===== config.mk =====
export PLATFORM = asap7
export DESIGN_NAME = disp_colour_adapt
export DESIGN_NICKNAME = d
export VERILOG_FILES = /design/src/rtl/disp_pkg.sv /design/src/rtl/colour_chan_adapt.sv /design/src/rtl/disp_colour_adapt.sv
export SDC_FILE = /design/constraint.sdc
export NUM_CORES = 1
export LEC_CHECK = 0
export BUFFER_PORTS_ARGS = -buffer_cell BUFx2_ASAP7_75t_R
export CORE_MARGIN = 0.5
export CORE_UTILIZATION = 43
export CORNER = WC
export CTS_CLUSTER_DIAMETER = 50
export DETAILED_ROUTE_END_ITERATION = 8
export MAX_ROUTING_LAYER = M5
export PLACE_DENSITY = 0.73
export SYNTH_ARGS = -nofsm -noshare
export SYNTH_HDL_FRONTEND = slang
export SYNTH_SLANG_ARGS = --single-unit

===== constraint.sdc =====
# times in ps, capacitances in fF
create_clock -name clk_pix -period 469 [get_ports clk_pix]
set_clock_uncertainty 10 [all_clocks]
set_input_delay 46.9 -clock clk_pix [delete_from_list [all_inputs] [get_ports clk_pix]]
set_output_delay 46.9 -clock clk_pix [all_outputs]
set_load 2 [all_outputs]

===== src/rtl/disp_pkg.sv =====
// Shared definitions for the display colour-depth adapter: conversion modes
// and the ordered-dither threshold matrix.
package disp_pkg;

  typedef enum logic [1:0] {
    MODE_TRUNC  = 2'd0,
    MODE_ROUND  = 2'd1,
    MODE_DITHER = 2'd2
  } mode_t;

  // Standard 4x4 Bayer matrix, row-major, thresholds 0..15.
  localparam logic [3:0] BAYER [16] = '{
    4'd0,  4'd8,  4'd2,  4'd10,
    4'd12, 4'd4,  4'd14, 4'd6,
    4'd3,  4'd11, 4'd1,  4'd9,
    4'd15, 4'd7,  4'd13, 4'd5
  };

  function automatic logic [3:0] bayer_thresh(input logic [1:0] row, input logic [1:0] col);
    return BAYER[{row, col}];
  endfunction

endpackage


===== src/rtl/colour_chan_adapt.sv =====
// Combinational depth conversion of one colour channel: pad/replicate when
// widening, truncate/round/dither with saturation when narrowing.
module colour_chan_adapt
  import disp_pkg::*;
#(
  parameter int BPC_IN  = 5,
  parameter int BPC_OUT = 8
) (
  input  logic [BPC_IN-1:0]  value,
  input  logic [3:0]         thresh,
  input  mode_t              mode,
  output logic [BPC_OUT-1:0] result
);

  if (BPC_OUT >= BPC_IN) begin : g_expand
    logic [BPC_OUT-1:0] padded;
    logic [BPC_OUT-1:0] replicated;
    logic               unused_thresh;

    assign unused_thresh = ^thresh;

    // NOTE: every signal written in always_comb gets a default first so no
    // path can leave it unassigned and infer a latch.
    always_comb begin
      padded     = '0;
      replicated = '0;
      padded[BPC_OUT-1 -: BPC_IN] = value;
      for (int i = 0; i < BPC_OUT; i++) begin
        replicated[BPC_OUT-1-i] = value[BPC_IN-1-(i % BPC_IN)];
      end
      result = (mode == MODE_TRUNC) ? padded : replicated;
    end
  end else begin : g_reduce
    localparam int D    = BPC_IN - BPC_OUT;
    localparam int SH_L = (D > 4) ? D - 4 : 0;
    localparam int SH_R = (D > 4) ? 0 : 4 - D;

    logic [BPC_IN+15:0] scaled;
    logic [BPC_IN:0]    bias;
    logic [BPC_IN:0]    sum;
    logic               unused_bits;

    // Dither threshold scaled to D bits; upper bits stay zero.
    assign scaled      = ((BPC_IN+16)'(thresh) << SH_L) >> SH_R;
    assign unused_bits = ^{sum[D-1:0], scaled[BPC_IN+15:BPC_IN+1]};

    always_comb begin
      bias = '0;
      case (mode)
        MODE_TRUNC:  bias = '0;
        MODE_DITHER: bias = scaled[BPC_IN:0];
        default:     bias = (BPC_IN+1)'(1) << (D - 1);
      endcase
      sum    = {1'b0, value} + bias;
      result = sum[BPC_IN] ? '1 : sum[BPC_IN-1:D];
    end
  end

endmodule


===== src/rtl/disp_colour_adapt.sv =====
// Colour depth adapter between the core's pixel stream and the TMDS encoder.
// Two-stage pipeline; pixel position and frame phase derived from de/vsync.
module disp_colour_adapt
  import disp_pkg::*;
#(
  parameter int BPC_IN  = 5,
  parameter int BPC_OUT = 8,
  parameter bit VS_POL  = 1'b1,
  parameter bit HS_POL  = 1'b1
) (
  input  logic               clk_pix,
  input  logic               rst_pix_n,
  input  logic [1:0]         mode,
  input  logic               in_hsync,
  input  logic               in_vsync,
  input  logic               in_de,
  input  logic [BPC_IN-1:0]  in_r,
  input  logic [BPC_IN-1:0]  in_g,
  input  logic [BPC_IN-1:0]  in_b,
  output logic               out_hsync,
  output logic               out_vsync,
  output logic               out_de,
  output logic [BPC_OUT-1:0] out_r,
  output logic [BPC_OUT-1:0] out_g,
  output logic [BPC_OUT-1:0] out_b,
  output logic [1:0]         frame_cnt
);

  logic       vs_prev, de_prev;
  logic [1:0] px, py, px_cur;
  mode_t      act_mode, mode_sel;
  logic       vs_edge;
  logic [3:0] thresh;

  logic              s1_hs, s1_vs, s1_de;
  logic [BPC_IN-1:0] s1_r, s1_g, s1_b;
  logic [3:0]        s1_thresh;
  mode_t             s1_mode;

  logic [BPC_OUT-1:0] conv_r, conv_g, conv_b;

  assign vs_edge = (in_vsync == VS_POL) && (vs_prev != VS_POL);
  assign px_cur  = (in_de && !de_prev) ? 2'd0 : px;
  assign thresh  = bayer_thresh(py + {1'b0, frame_cnt[1]}, px_cur + {1'b0, frame_cnt[0]});

  always_comb begin
    case (mode)
      2'd0:    mode_sel = MODE_TRUNC;
      2'd2:    mode_sel = MODE_DITHER;
      default: mode_sel = MODE_ROUND;
    endcase
  end

  // NOTE: sequential state uses non-blocking assignments so every register
  // samples the pre-edge values, independent of statement order.
  always_ff @(posedge clk_pix or negedge rst_pix_n) begin
    if (!rst_pix_n) begin
      vs_prev   <= ~VS_POL;
      de_prev   <= 1'b0;
      px        <= '0;
      py        <= '0;
      frame_cnt <= '0;
      act_mode  <= MODE_ROUND;
    end else begin
      vs_prev <= in_vsync;
      de_prev <= in_de;
      if (in_de) px <= px_cur + 2'd1;
      // A new frame latches the mode and restarts the line count.
      if (vs_edge) begin
        py        <= '0;
        frame_cnt <= frame_cnt + 2'd1;
        act_mode  <= mode_sel;
      end else if (de_prev && !in_de) begin
        py <= py + 2'd1;
      end
    end
  end

  always_ff @(posedge clk_pix or negedge rst_pix_n) begin
    if (!rst_pix_n) begin
      s1_hs     <= ~HS_POL;
      s1_vs     <= ~VS_POL;
      s1_de     <= 1'b0;
      s1_r      <= '0;
      s1_g      <= '0;
      s1_b      <= '0;
      s1_thresh <= '0;
      s1_mode   <= MODE_ROUND;
      out_hsync <= ~HS_POL;
      out_vsync <= ~VS_POL;
      out_de    <= 1'b0;
      out_r     <= '0;
      out_g     <= '0;
      out_b     <= '0;
    end else begin
      s1_hs     <= in_hsync;
      s1_vs     <= in_vsync;
      s1_de     <= in_de;
      s1_r      <= in_r;
      s1_g      <= in_g;
      s1_b      <= in_b;
      s1_thresh <= thresh;
      s1_mode   <= act_mode;
      out_hsync <= s1_hs;
      out_vsync <= s1_vs;
      out_de    <= s1_de;
      out_r     <= s1_de ? conv_r : '0;
      out_g     <= s1_de ? conv_g : '0;
      out_b     <= s1_de ? conv_b : '0;
    end
  end

  colour_chan_adapt #(.BPC_IN(BPC_IN), .BPC_OUT(BPC_OUT)) u_chan_r (
    .value(s1_r), .thresh(s1_thresh), .mode(s1_mode), .result(conv_r)
  );
  colour_chan_adapt #(.BPC_IN(BPC_IN), .BPC_OUT(BPC_OUT)) u_chan_g (
    .value(s1_g), .thresh(s1_thresh), .mode(s1_mode), .result(conv_g)
  );
  colour_chan_adapt #(.BPC_IN(BPC_IN), .BPC_OUT(BPC_OUT)) u_chan_b (
    .value(s1_b), .thresh(s1_thresh), .mode(s1_mode), .result(conv_b)
  );

endmodule


==> results by group, run 1 <==
STA
  • Endpoints failing setup: 0
  • RSZ-0062 raised after global routing: no
  • Count of endpoints failing hold in the final timing report: 0
  • Final number of max-transition violations: 0
  • Worst hold slack after final layout: 5.46 ps
  • Highest achievable clock rate: 3010 MHz
  • Worst Max-Slew Pin Slew: 238 ps
  • Max-Slew Margin vs Limit: 25.5%
  • Final setup TNS: 0 ps
  • Final critical-path share of the clock period: 70.9%
  • Final critical path time including I/O delays and setup: 333 ps

Worst setup path
  • Register-to-register setup slack: 136 ps
  • Peak fanout along the critical path: 12
  • Kind of launch point of the worst setup path: flip-flop
  • Endpoint of the most critical register-to-register path: out_r[3]
  • Required time of the critical path: 514 ps
  • Crit Path Category: reg -> reg
  • Arrival time of data at the critical path endpoint: 378 ps
  • Path depth of the worst reg2reg path: 2
  • Kind of capture point of the worst setup path: flip-flop
  • Reg2reg start: s1_de

Detailed routing
  • Aggregate routed wire length: 327 um
  • Drt pass-1 iters: 2
  • Routed wirelength normalized by instance count: 0.948 um
  • Post-route ant nets: 0
  • Count of routing violations after the opening detailed-route iteration: 6
  • Via count normalized by instance count: 4.29
  • Final routed DRC violation total: 0
  • DR vias: 1481

GRT
  • First-pass GRT wire length: 601 um
  • Via count of the first global-routing pass: 1495
  • Maximum number of pins on one net before global-route repair: 34
  • Grt total ovfl: 0
  • GRT Overall Usage: 8.43%

Power and ir drop
  • Leak: 312 nW
  • Clk network pwr share: 29.3%
  • PwrDens: 4700 nW/um2
  • Internal power: 125 uW
  • Maximum vdd ir drop: 1.35 mV
  • Reg power frac: 51.2%
  • Final Power: 174 uW
  • Switching share of power: 28.3%
  • Net switching power: 49.3 uW
  • Combinational Power Share: 19.4%

Yosys
  • Number of warnings issued by yosys: 1
  • Post-synthesis cell type count: 13
  • Combinational family with the most area after synthesis: simple AND/OR/NAND/NOR gates
  • Fraction of the mapped netlist area in adder cells: 0%
  • Syn Std Cell Area: 24.8 um2
  • Post-Syn Instances: 122
  • Post-synthesis share of cell area spent on and, or, nand and nor gates: 11.7%
  • Area fraction in compound gates after synthesis: 0.763%
  • Syn avg cell area: 0.204 um2
  • Xor and xnor area share after synthesis: 1.29%
  • Number of synthesized register bits: 51
  • Sequential-to-total area share from yosys stat: 77.8%

Floorplan
  • # rows: 28
  • Die Span X: 8.60 um
  • I/O pins: 51
  • Area inside the core boundary: 57.2 um2
  • Vertical die dimension: 8.60 um
  • Initial core utilization: 43.5%
  • DIE AREA: 74.0 um2

Clock tree
  • Clock transition time at the flip-flop clock pins of the worst setup and hold paths: 64 ps
  • Clock Latency Late Sink: 83 ps
  • Largest buffer count on any clock path: 2
  • Cell chosen for the clock root: BUFx2_ASAP7_75t_R
  • Setup bufs post-CTS: 0
  • Quantity of gates resized following cts: 0
  • Total clock sinks: 51
  • CTS tree: done
  • Depth of the CTS H-tree: 2
  • Inserted Clock Buffers: 5

Placement
  • HPWL Detailed: 215 um
  • Final weighted congestion of routability-driven global placement: 0.505
  • Quantity of I/O buffers inserted on ports: 50

Layout
  • Share of post-route cells with drive strength above 1: 46.4%
  • Final net count: 310
  • Number of antenna diodes: 0
  • Synthesis-to-layout area growth: 49.2%

Status
  • Run status: finished, final reports clean

Worst hold path
  • Hold Crit Class: in -> async

Flow run
  • Max_cap viols: 0
## power groups by stage
stage / Sequential [mW] / Combinational (mW) / Clock, mW
6_report: 0.0892 / 0.0338 / 0.0511
5_1_grt: 0.0898 / 0.0359 / 0.0538
3_3_place_gp: 0.0915 / 0.0271 / 0
4_1_cts: 0.0893 / 0.0337 / 0.0517
2_1_floorplan: 0.0906 / 0.0179 / 0
3_5_place_dp: 0.0917 / 0.0274 / 0
## how the worst max path moves through the flow
| stage | start | end | cells after the start | slack, ps |
|---|---|---|---|---|
| after detailed placement | s1_de | out_b[3] | 2 | 143 |
| after global placement | s1_de | out_r[3] | 2 | 145 |
| after CTS | s1_de | out_b[3] | 2 | 132 |
| final | s1_de | out_r[3] | 2 | 136 |
| after global routing | s1_de | out_b[3] | 2 | 122 |
| after floorplan | vs_prev | frame_cnt[1] | 3 | 212 |
## stage by stage
step	setup WS, ps	cell area [um2]	utilization [%]	std cells
after floorplan	212	27.0	-	172
after global placement	145	31.9	55.9	278
after detailed placement	143	31.9	55.9	278
after CTS	132	37.0	64.7	344
after global routing	122	37.1	64.8	345
final	136	37.1	64.8	345
## flip-flops by register name, indices dropped and copies added, names as in the netlist
name,flops
out_vsync,1
vs_prev,1
out_b,8
act_mode,2
s1_mode,2
s1_de,1
s1_b,5
out_g,8
frame_cnt,2
s1_hs,1
out_hsync,1
out_de,1
s1_g,5
out_r,8
s1_r,5
## critical path, stage by stage, from the launching register on
cell and delay [ps]:
DFFASRHQNx1_ASAP7_75t_R 193, BUFx2_ASAP7_75t_R 80, NOR2x1_ASAP7_75t_R 19
## placed cells by master, fill, tap and decap left out, drive strengths merged
cell type	instances
AND2	9
AND4	1
AO21	1
BUF	118
DFFASRHQN	51
INV	36
NAND2	3
NOR2	16
OA21	1
TIEHI	51
XNOR2	2
## Yosys cell counts
| library cell | number | area [um2] |
|---|---|---|
| DFFASRHQNx1_ASAP7_75t_R | 51 | 19.3 |
| INVx1_ASAP7_75t_R | 35 | 1.53 |
| NOR2x1_ASAP7_75t_R | 13 | 1.14 |
| AND2x2_ASAP7_75t_R | 6 | 0.525 |
| AND2x4_ASAP7_75t_R | 3 | 0.437 |
| NAND2x1_ASAP7_75t_R | 3 | 0.262 |
| NOR2x2_ASAP7_75t_R | 3 | 0.437 |
| BUFx12f_ASAP7_75t_R | 2 | 0.525 |
| XNOR2x2_ASAP7_75t_R | 2 | 0.321 |
| AND4x1_ASAP7_75t_R | 1 | 0.102 |
| AO21x1_ASAP7_75t_R | 1 | 0.0875 |
| OA21x2_ASAP7_75t_R | 1 | 0.102 |
| TIEHIx1_ASAP7_75t_R | 1 | 0.0437 |
## metal layers
metal | global-route usage (%) | wire length [um]
M2 | 9.71 | 88
M3 | 14.9 | 194
M6 | - | 0
M4 | 2.97 | 21
M5 | 3.97 | 23
M7 | - | 0
## what timing repair did
action,4_1_cts,5_1_grt
endpoints found under the hold margin,38,1
hold buffers,58,1
setup endpoints to repair,0,0
## logic make-up (layout without fill, tap and decap cells)
kind of cell / after synthesis / count (layout)
AOI/OAI and AO/OA: 2 / 2
xor gates and xnor gates: 2 / 2
DFF: 51 / 51
and+or+nand+nor: 29 / 29
buffers and inverters: 37 / 154
other: 1 / 51
## final cells by class
type                       instances  area (um2)
fill                             324        20.1
sequential                        51        19.3
timing repair buffer             111        8.11
multi-input combinational         33        3.41
tie                               51        2.23
tap                               56        1.63
inverter                          35        1.53
clock buffer                       7       0.744
clock inverter                     1      0.0729
(Power assumes the default switching activity.)
==> run 2: changes to the inputs <==
Clock period 469 ps to 340 ps, I/O delays scaled along.
==> results by group, run 2 (synthesis results as in run 1) <==
Status
  • Run status: finished, final reports clean (unchanged)

Detailed routing
  • DR vias: 1514 (was 1481)
  • Final routed DRC violation total: 0 (unchanged)
  • Post-route ant nets: 0 (unchanged)
  • Count of routing violations after the opening detailed-route iteration: 21 (was 6)
  • Aggregate routed wire length: 336 um (was 327 um)
  • Via count normalized by instance count: 4.29 (about the same)
  • Drt pass-1 iters: 2 (unchanged)
  • Routed wirelength normalized by instance count: 0.952 um (was 0.948 um)

Placement
  • HPWL Detailed: 217 um (was 215 um)
  • Final weighted congestion of routability-driven global placement: 0.513 (was 0.505)
  • Inst Count DP: 279 (was 278)
  • Quantity of I/O buffers inserted on ports: 50 (unchanged)

Power and ir drop
  • Clk network pwr share: 32.2% (was 29.3%)
  • Combinational Power Share: 19.4% (about the same)
  • Switching share of power: 27.2% (was 28.3%)
  • Internal power: 183 uW (was 125 uW)
  • Reg power frac: 48.4% (was 51.2%)
  • Leak: 325 nW (was 312 nW)
  • Maximum vdd ir drop: 1.54 mV (was 1.35 mV)
  • PwrDens: 6660 nW/um2 (was 4700 nW/um2)
  • Net switching power: 68.5 uW (was 49.3 uW)

Worst setup path
  • Slowest Stage Delay on Critical Path: 112 ps (was 193 ps)
  • Worst path bufs/invs: 2 (was 1)
  • Sequence of cells on the critical path: INVx1 > BUFx2 (was BUFx2 > NOR2x1)
  • End of the critical path: frame_cnt[0] (was out_r[3])
  • Critical path origin: frame_cnt[0] (was s1_de)
  • Reg2reg start: vs_prev (was s1_de)
  • Kind of capture point of the worst setup path: primary output (was flip-flop)
  • Peak fanout along the critical path: 2 (was 12)
  • Category of cells accounting for the largest share of critical-path delay: flip-flops (unchanged)
  • Critical path depth: 2 (unchanged)
  • Register-to-register setup slack: 67 ps (was 136 ps)
  • Endpoint of the most critical register-to-register path: frame_cnt[1] (was out_r[3])
  • Kind of launch point of the worst setup path: flip-flop (unchanged)
  • Required time of the critical path: 296 ps (was 514 ps)
  • Crit Path Category: reg -> out (was reg -> reg)
  • Arrival time of data at the critical path endpoint: 263 ps (was 378 ps)
  • Slowest stage cell on the critical path: DFFASRHQNx1_ASAP7_75t_R (unchanged)
  • Path depth of the worst reg2reg path: 3 (was 2)

Layout
  • Non-filler cells, final: 353 (was 345)
  • Commonest cells after routing, fill and taps aside: BUFx2_ASAP7_75t_R, DFFASRHQNx1_ASAP7_75t_R, TIEHIx1_ASAP7_75t_R (unchanged)
  • Number of antenna diodes: 0 (unchanged)
  • Share of post-route cells with drive strength above 1: 47.8% (was 46.4%)
  • Largest regs: out_b: 8 flops, out_g: 8 flops, out_r: 8 flops (unchanged)
  • Synthesis-to-layout area growth: 52.4% (was 49.2%)
  • Commonest non-fill, non-tap cell in the layout: BUFx2_ASAP7_75t_R (unchanged)
  • Final net count: 318 (was 310)
  • Core occupancy in the finished layout: 66.3% (was 64.8%)

STA
  • Worst hold slack after final layout: 7.34 ps (was 5.46 ps)
  • Final critical path time including I/O delays and setup: 307 ps
  • Count of endpoints failing hold in the final timing report: 0 (unchanged)
  • Highest achievable clock rate: 3250 MHz
  • RSZ-0062 raised after global routing: no (unchanged)
  • Max-Slew Margin vs Limit: 53.3% (was 25.5%)
  • Endpoints failing setup: 0 (unchanged)
  • Final setup TNS: 0 ps (unchanged)
  • Final number of max-transition violations: 0 (unchanged)
  • Final critical-path share of the clock period: 90.4%
  • Worst Max-Slew Pin Slew: 149 ps (was 238 ps)

GRT
  • GRT Overall Usage: 8.51% (was 8.43%)
  • Via count of the first global-routing pass: 1552 (was 1495)
  • Maximum number of pins on one net before global-route repair: 30 (was 34)
  • Grt total ovfl: 0 (unchanged)
  • First-pass GRT wire length: 617 um (was 601 um)

Floorplan
  • # rows: 28 (unchanged)
  • I/O pins: 51 (unchanged)
  • Die Span X: 8.60 um (unchanged)
  • Area inside the core boundary: 57.2 um2 (unchanged)
  • Vertical die dimension: 8.60 um (unchanged)
  • Initial core utilization: 43.5% (unchanged)
  • DIE AREA: 74.0 um2 (unchanged)

Clock tree
  • Clock transition time at the flip-flop clock pins of the worst setup and hold paths: 66 ps (was 64 ps)
  • Clock Latency Late Sink: 83 ps (about the same)
  • Total clock sinks: 51 (unchanged)
  • Inserted Clock Buffers: 5 (unchanged)
  • Depth of the CTS H-tree: 2 (unchanged)
  • Largest buffer count on any clock path: 2 (unchanged)
  • Quantity of gates resized following cts: 0 (unchanged)
  • Cell chosen for the clock root: BUFx2_ASAP7_75t_R (unchanged)
  • CTS tree: done (unchanged)

Worst hold path
  • Hold Crit Class: in -> reg (was in -> async)

Flow run
  • Max_cap viols: 0 (unchanged)
run 2: changes by cell type in the layout (fill, tap and decap cells not counted):
| cell | previous run | this run |
|---|---|---|
| BUFx2_ASAP7_75t_R | 115 | 123 |
| BUFx6f_ASAP7_75t_R | 0 | 1 |
| BUFx10_ASAP7_75t_R | 1 | 3 |
| BUFx8_ASAP7_75t_R | 1 | 0 |
| BUFx3_ASAP7_75t_R | 1 | 0 |
| INVx3_ASAP7_75t_R | 1 | 0 |
run 2: final cells by class:
| class | count | area (um2) |
|---|---|---|
| flip-flops and latches | 51 | 19.3 |
| tie cells | 51 | 2.23 |
| inverters | 35 | 1.53 |
| fillers | 310 | 19.3 |
| multi-input cells | 33 | 3.41 |
| well taps | 56 | 1.63 |
| repair buffers | 119 | 8.75 |
| clock buffers | 8 | 0.977 |
run 2: worst min-delay path by stage:
stage,startpoint,endpoint,slack [ps],depth (start not counted)
after global placement,in_r[0],s1_r[0],31,1
after CTS,mode[1],act_mode[1],1,4
after detailed placement,in_b[1],s1_b[1],31,1
final,mode[0],act_mode[1],7,5
after global routing,in_r[4],s1_r[4],0.05,4
after floorplan,rst_pix_n,act_mode[0],-19,0
run 2: metrics by stage:
| stage | worst slack, ps | power [mW] | area (um2) |
|---|---|---|---|
| after floorplan | 82.6 | 0.150 | 27.0 |
| after global placement | 79.0 | 0.164 | 32.1 |
| after detailed placement | 71.8 | 0.165 | 32.1 |
| after CTS | 31.0 | 0.252 | 37.4 |
| after global routing | 19.3 | 0.261 | 37.9 |
| final | 32.8 | 0.252 | 37.9 |
run 2: worst register-to-register path, delay by kind of cell, from the launching register on:
kind | cells | stage delay (ps)
xor+xnor | 1 | 46
flops | 1 | 117
simple gates | 2 | 82
run 2: routing by layer:
layer	GRT usage, %	routed length [um]
M4	2.91	26
M2	11.3	97
M5	3.39	19
M7	-	0
M6	-	0
M3	14.4	192
run 2: repair_timing:
item	in CTS	in global routing
hold buffers	60	6
setup buffers	0	0
endpoints found under the hold margin	43	21
run 2: power by group through the flow:
stage          clock network [mW]  logic, mW  registers [mW]
2_1_floorplan                   0     0.0247           0.125
3_3_place_gp                    0     0.0387           0.125
3_5_place_dp                    0     0.0390           0.126
4_1_cts                    0.0823     0.0479           0.122
5_1_grt                    0.0860     0.0518           0.123
6_report                   0.0812     0.0489           0.122
==> run 3: changes to the inputs <==
Settings changed: ABC_AREA set to 1.
==> results by group, run 3 <==
Clock tree
  • Quantity of gates resized following cts: 0 (unchanged)
  • CTS tree: done (unchanged)
  • Clock Latency Late Sink: 83 ps (about the same)
  • Total clock sinks: 51 (unchanged)
  • Depth of the CTS H-tree: 2 (unchanged)
  • Inserted Clock Buffers: 5 (unchanged)
  • Largest buffer count on any clock path: 2 (unchanged)
  • Clock transition time at the flip-flop clock pins of the worst setup and hold paths: 66 ps (about the same)
  • Cell chosen for the clock root: BUFx2_ASAP7_75t_R (unchanged)

Worst setup path
  • Kind of launch point of the worst setup path: flip-flop (unchanged)
  • Critical path depth: 2 (unchanged)
  • Peak fanout along the critical path: 3 (was 2)
  • Category of cells accounting for the largest share of critical-path delay: flip-flops (unchanged)
  • Path depth of the worst reg2reg path: 3 (unchanged)
  • Kind of capture point of the worst setup path: primary output (unchanged)
  • Arrival time of data at the critical path endpoint: 261 ps (was 263 ps)
  • Sequence of cells on the critical path: INVx1 > BUFx2 (unchanged)
  • Worst path bufs/invs: 2 (unchanged)
  • Crit Path Category: reg -> out (unchanged)
  • Slowest Stage Delay on Critical Path: 123 ps (was 112 ps)
  • Slowest stage cell on the critical path: DFFASRHQNx1_ASAP7_75t_R (unchanged)
  • Required time of the critical path: 296 ps (about the same)

Placement
  • HPWL Detailed: 236 um (was 217 um)
  • Quantity of I/O buffers inserted on ports: 50 (unchanged)
  • Post-placement setup slack: 64.7 ps (was 71.8 ps)
  • Final weighted congestion of routability-driven global placement: 0.496 (was 0.513)
  • Cell area reported after detailed placement: 32.6 um2 (was 32.1 um2)

STA
  • Endpoints failing setup: 0 (unchanged)
  • Count of endpoints failing hold in the final timing report: 0 (unchanged)
  • Final critical-path share of the clock period: 89.6% (was 90.4%)
  • RSZ-0062 raised after global routing: no (unchanged)
  • Final critical path time including I/O delays and setup: 305 ps (was 307 ps)
  • Worst hold slack after final layout: 6.62 ps (was 7.34 ps)
  • Highest achievable clock rate: 3280 MHz (was 3250 MHz)
  • Max-Slew Margin vs Limit: 62.5% (was 53.3%)
  • Post-layout worst setup margin: 35.4 ps (was 32.8 ps)
  • Final setup TNS: 0 ps (unchanged)
  • Worst Max-Slew Pin Slew: 120 ps (was 149 ps)
  • Final number of max-transition violations: 0 (unchanged)

Layout
  • Commonest non-fill, non-tap cell in the layout: BUFx2_ASAP7_75t_R (unchanged)
  • Final net count: 323 (was 318)
  • Number of antenna diodes: 0 (unchanged)
  • Final instance area: 38.1 um2 (was 37.9 um2)
  • Share of post-route cells with drive strength above 1: 47.0% (was 47.8%)
  • Commonest cells after routing, fill and taps aside: BUFx2_ASAP7_75t_R, DFFASRHQNx1_ASAP7_75t_R, TIEHIx1_ASAP7_75t_R (unchanged)
  • Largest regs: out_b: 8 flops, out_g: 8 flops, out_r: 8 flops (unchanged)
  • Synthesis-to-layout area growth: 50.5% (was 52.4%)

Floorplan
  • Area inside the core boundary: 57.6 um2 (was 57.2 um2)
  • DIE AREA: 75.1 um2 (was 74.0 um2)
  • Initial core utilization: 43.9% (was 43.5%)
  • I/O pins: 51 (unchanged)
  • # rows: 28 (unchanged)
  • Die Span X: 8.67 um (was 8.60 um)
  • Vertical die dimension: 8.67 um (was 8.60 um)

GRT
  • Via count of the first global-routing pass: 1605 (was 1552)
  • Grt total ovfl: 0 (unchanged)
  • First-pass GRT wire length: 638 um (was 617 um)
  • GRT Overall Usage: 8.57% (was 8.51%)
  • Maximum number of pins on one net before global-route repair: 25 (was 30)

Yosys
  • Area share of the largest cell type after synthesis: 76.5% (was 77.8%)
  • Fraction of registers with async set/reset: 100% (unchanged)
  • Post-synthesis cell type count: 13 (unchanged)
  • Syn avg cell area: 0.199 um2 (was 0.204 um2)
  • Sequential-to-total area share from yosys stat: 76.5% (was 77.8%)
  • Largest area contributor in the synthesized netlist: DFFASRHQNx1_ASAP7_75t_R (unchanged)
  • Synth area leaders: DFFASRHQNx1_ASAP7_75t_R, INVx1_ASAP7_75t_R, NOR2x1_ASAP7_75t_R (unchanged)
  • Synth Flop Type: DFFASRHQNx1_ASAP7_75t_R (unchanged)
  • Syn Std Cell Area: 25.3 um2 (was 24.8 um2)
  • Post-Syn Instances: 127 (was 122)
  • Most numerous cell in the Yosys netlist: DFFASRHQNx1_ASAP7_75t_R (unchanged)
  • Post-synth top cells: DFFASRHQNx1_ASAP7_75t_R, INVx1_ASAP7_75t_R, NOR2x1_ASAP7_75t_R (unchanged)
  • Number of synthesized register bits: 51 (unchanged)
  • Number of warnings issued by yosys: 1 (unchanged)

Status
  • Run status: finished, final reports clean (unchanged)

Detailed routing
  • M2 wire length: 96 um (was 97 um)
  • Final routed DRC violation total: 0 (unchanged)
  • Drt pass-1 iters: 2 (unchanged)
  • Routed length on M3: 211 um (was 192 um)
  • Count of routing violations after the opening detailed-route iteration: 38 (was 21)
  • Aggregate routed wire length: 354 um (was 336 um)
  • Routed wirelength normalized by instance count: 0.989 um (was 0.952 um)
  • Via count normalized by instance count: 4.32 (was 4.29)
  • M4 WL: 22 um (was 26 um)
  • Post-route ant nets: 0 (unchanged)
  • DR vias: 1548 (was 1514)

Flow run
  • Max_cap viols: 0 (unchanged)

Worst hold path
  • Hold Crit Class: in -> reg (unchanged)
  • Worst hold path cell count: 4 (was 5)

Power and ir drop
  • PwrDens: 6340 nW/um2 (was 6660 nW/um2)
  • Leak: 324 nW (was 325 nW)
  • Maximum vdd ir drop: 1.79 mV (was 1.54 mV)
[run 3: kinds of logic after synthesis]
kind of cell	count (synthesis)	share of synthesized area, %
AO/OA/AOI/OAI	4	1.85
XOR/XNOR	2	1.27
buffers and inverters	39	8.48
flip-flops	51	76.5
other	1	0.173
AND/OR/NAND/NOR	30	11.8
[run 3: per-layer routing]
metal / up-vias / track usage (%) / share of wire [%]
M7: - / - / 0
M6: 0 / - / 0
M5: 0 / 3.62 / 6.8
M4: 37 / 2.38 / 6.2
M3: 75 / 14.9 / 60
M2: 795 / 11.3 / 27
M1: 641 / - / -
[run 3: worst min-delay path: stages]
cell               delay (ps)
BUFx2_ASAP7_75t_R          23
BUFx2_ASAP7_75t_R          26
BUFx2_ASAP7_75t_R          26
BUFx2_ASAP7_75t_R          27
[run 3: report_power, final]
part | switching [mW] | internal [mW] | total, mW
clock | 0.0404 | 0.0250 | 0.0654
combinational | 0.0250 | 0.0274 | 0.0526
sequential | 0.00647 | 0.117 | 0.123
[run 3: timing repair]
action,4_1_cts,5_1_grt
endpoints found under the hold margin,39,3
hold buffers,62,3
setup endpoints to repair,0,0
setup buffers,0,0
[run 3: path summary, 6_finish.rpt]
kind	startpoint	to	slack, ps
max in group asynchronous	rst_pix_n	s1_mode[0]	193
min	in_g[2]	s1_g[2]	7
max	frame_cnt[1]	frame_cnt[1]	35
max reg2reg	s1_de	out_g[2]	52
min reg2reg	s1_hs	out_hsync	57
min in group asynchronous	rst_pix_n	s1_g[1]	25
[run 3: area by class of cell]
cell class | count | area (um2)
Clock inverter | 1 | 0.0875
Timing Repair Buffer | 119 | 8.75
Fill cell | 305 | 19.5
Tie cell | 51 | 2.23
Clock buffer | 7 | 0.642
Sequential cell | 51 | 19.3
Inverter | 37 | 1.62
Tap cell | 56 | 1.63
Multi-Input combinational cell | 36 | 3.76
[run 3: metrics by stage]
step	util, %	power (mW)	std cells
finish	66.1	0.241	358
detailed placement	56.6	0.169	285
CTS	65.7	0.243	355
global placement	56.6	0.169	285
floorplan	-	0.154	177
global route	66.1	0.250	358
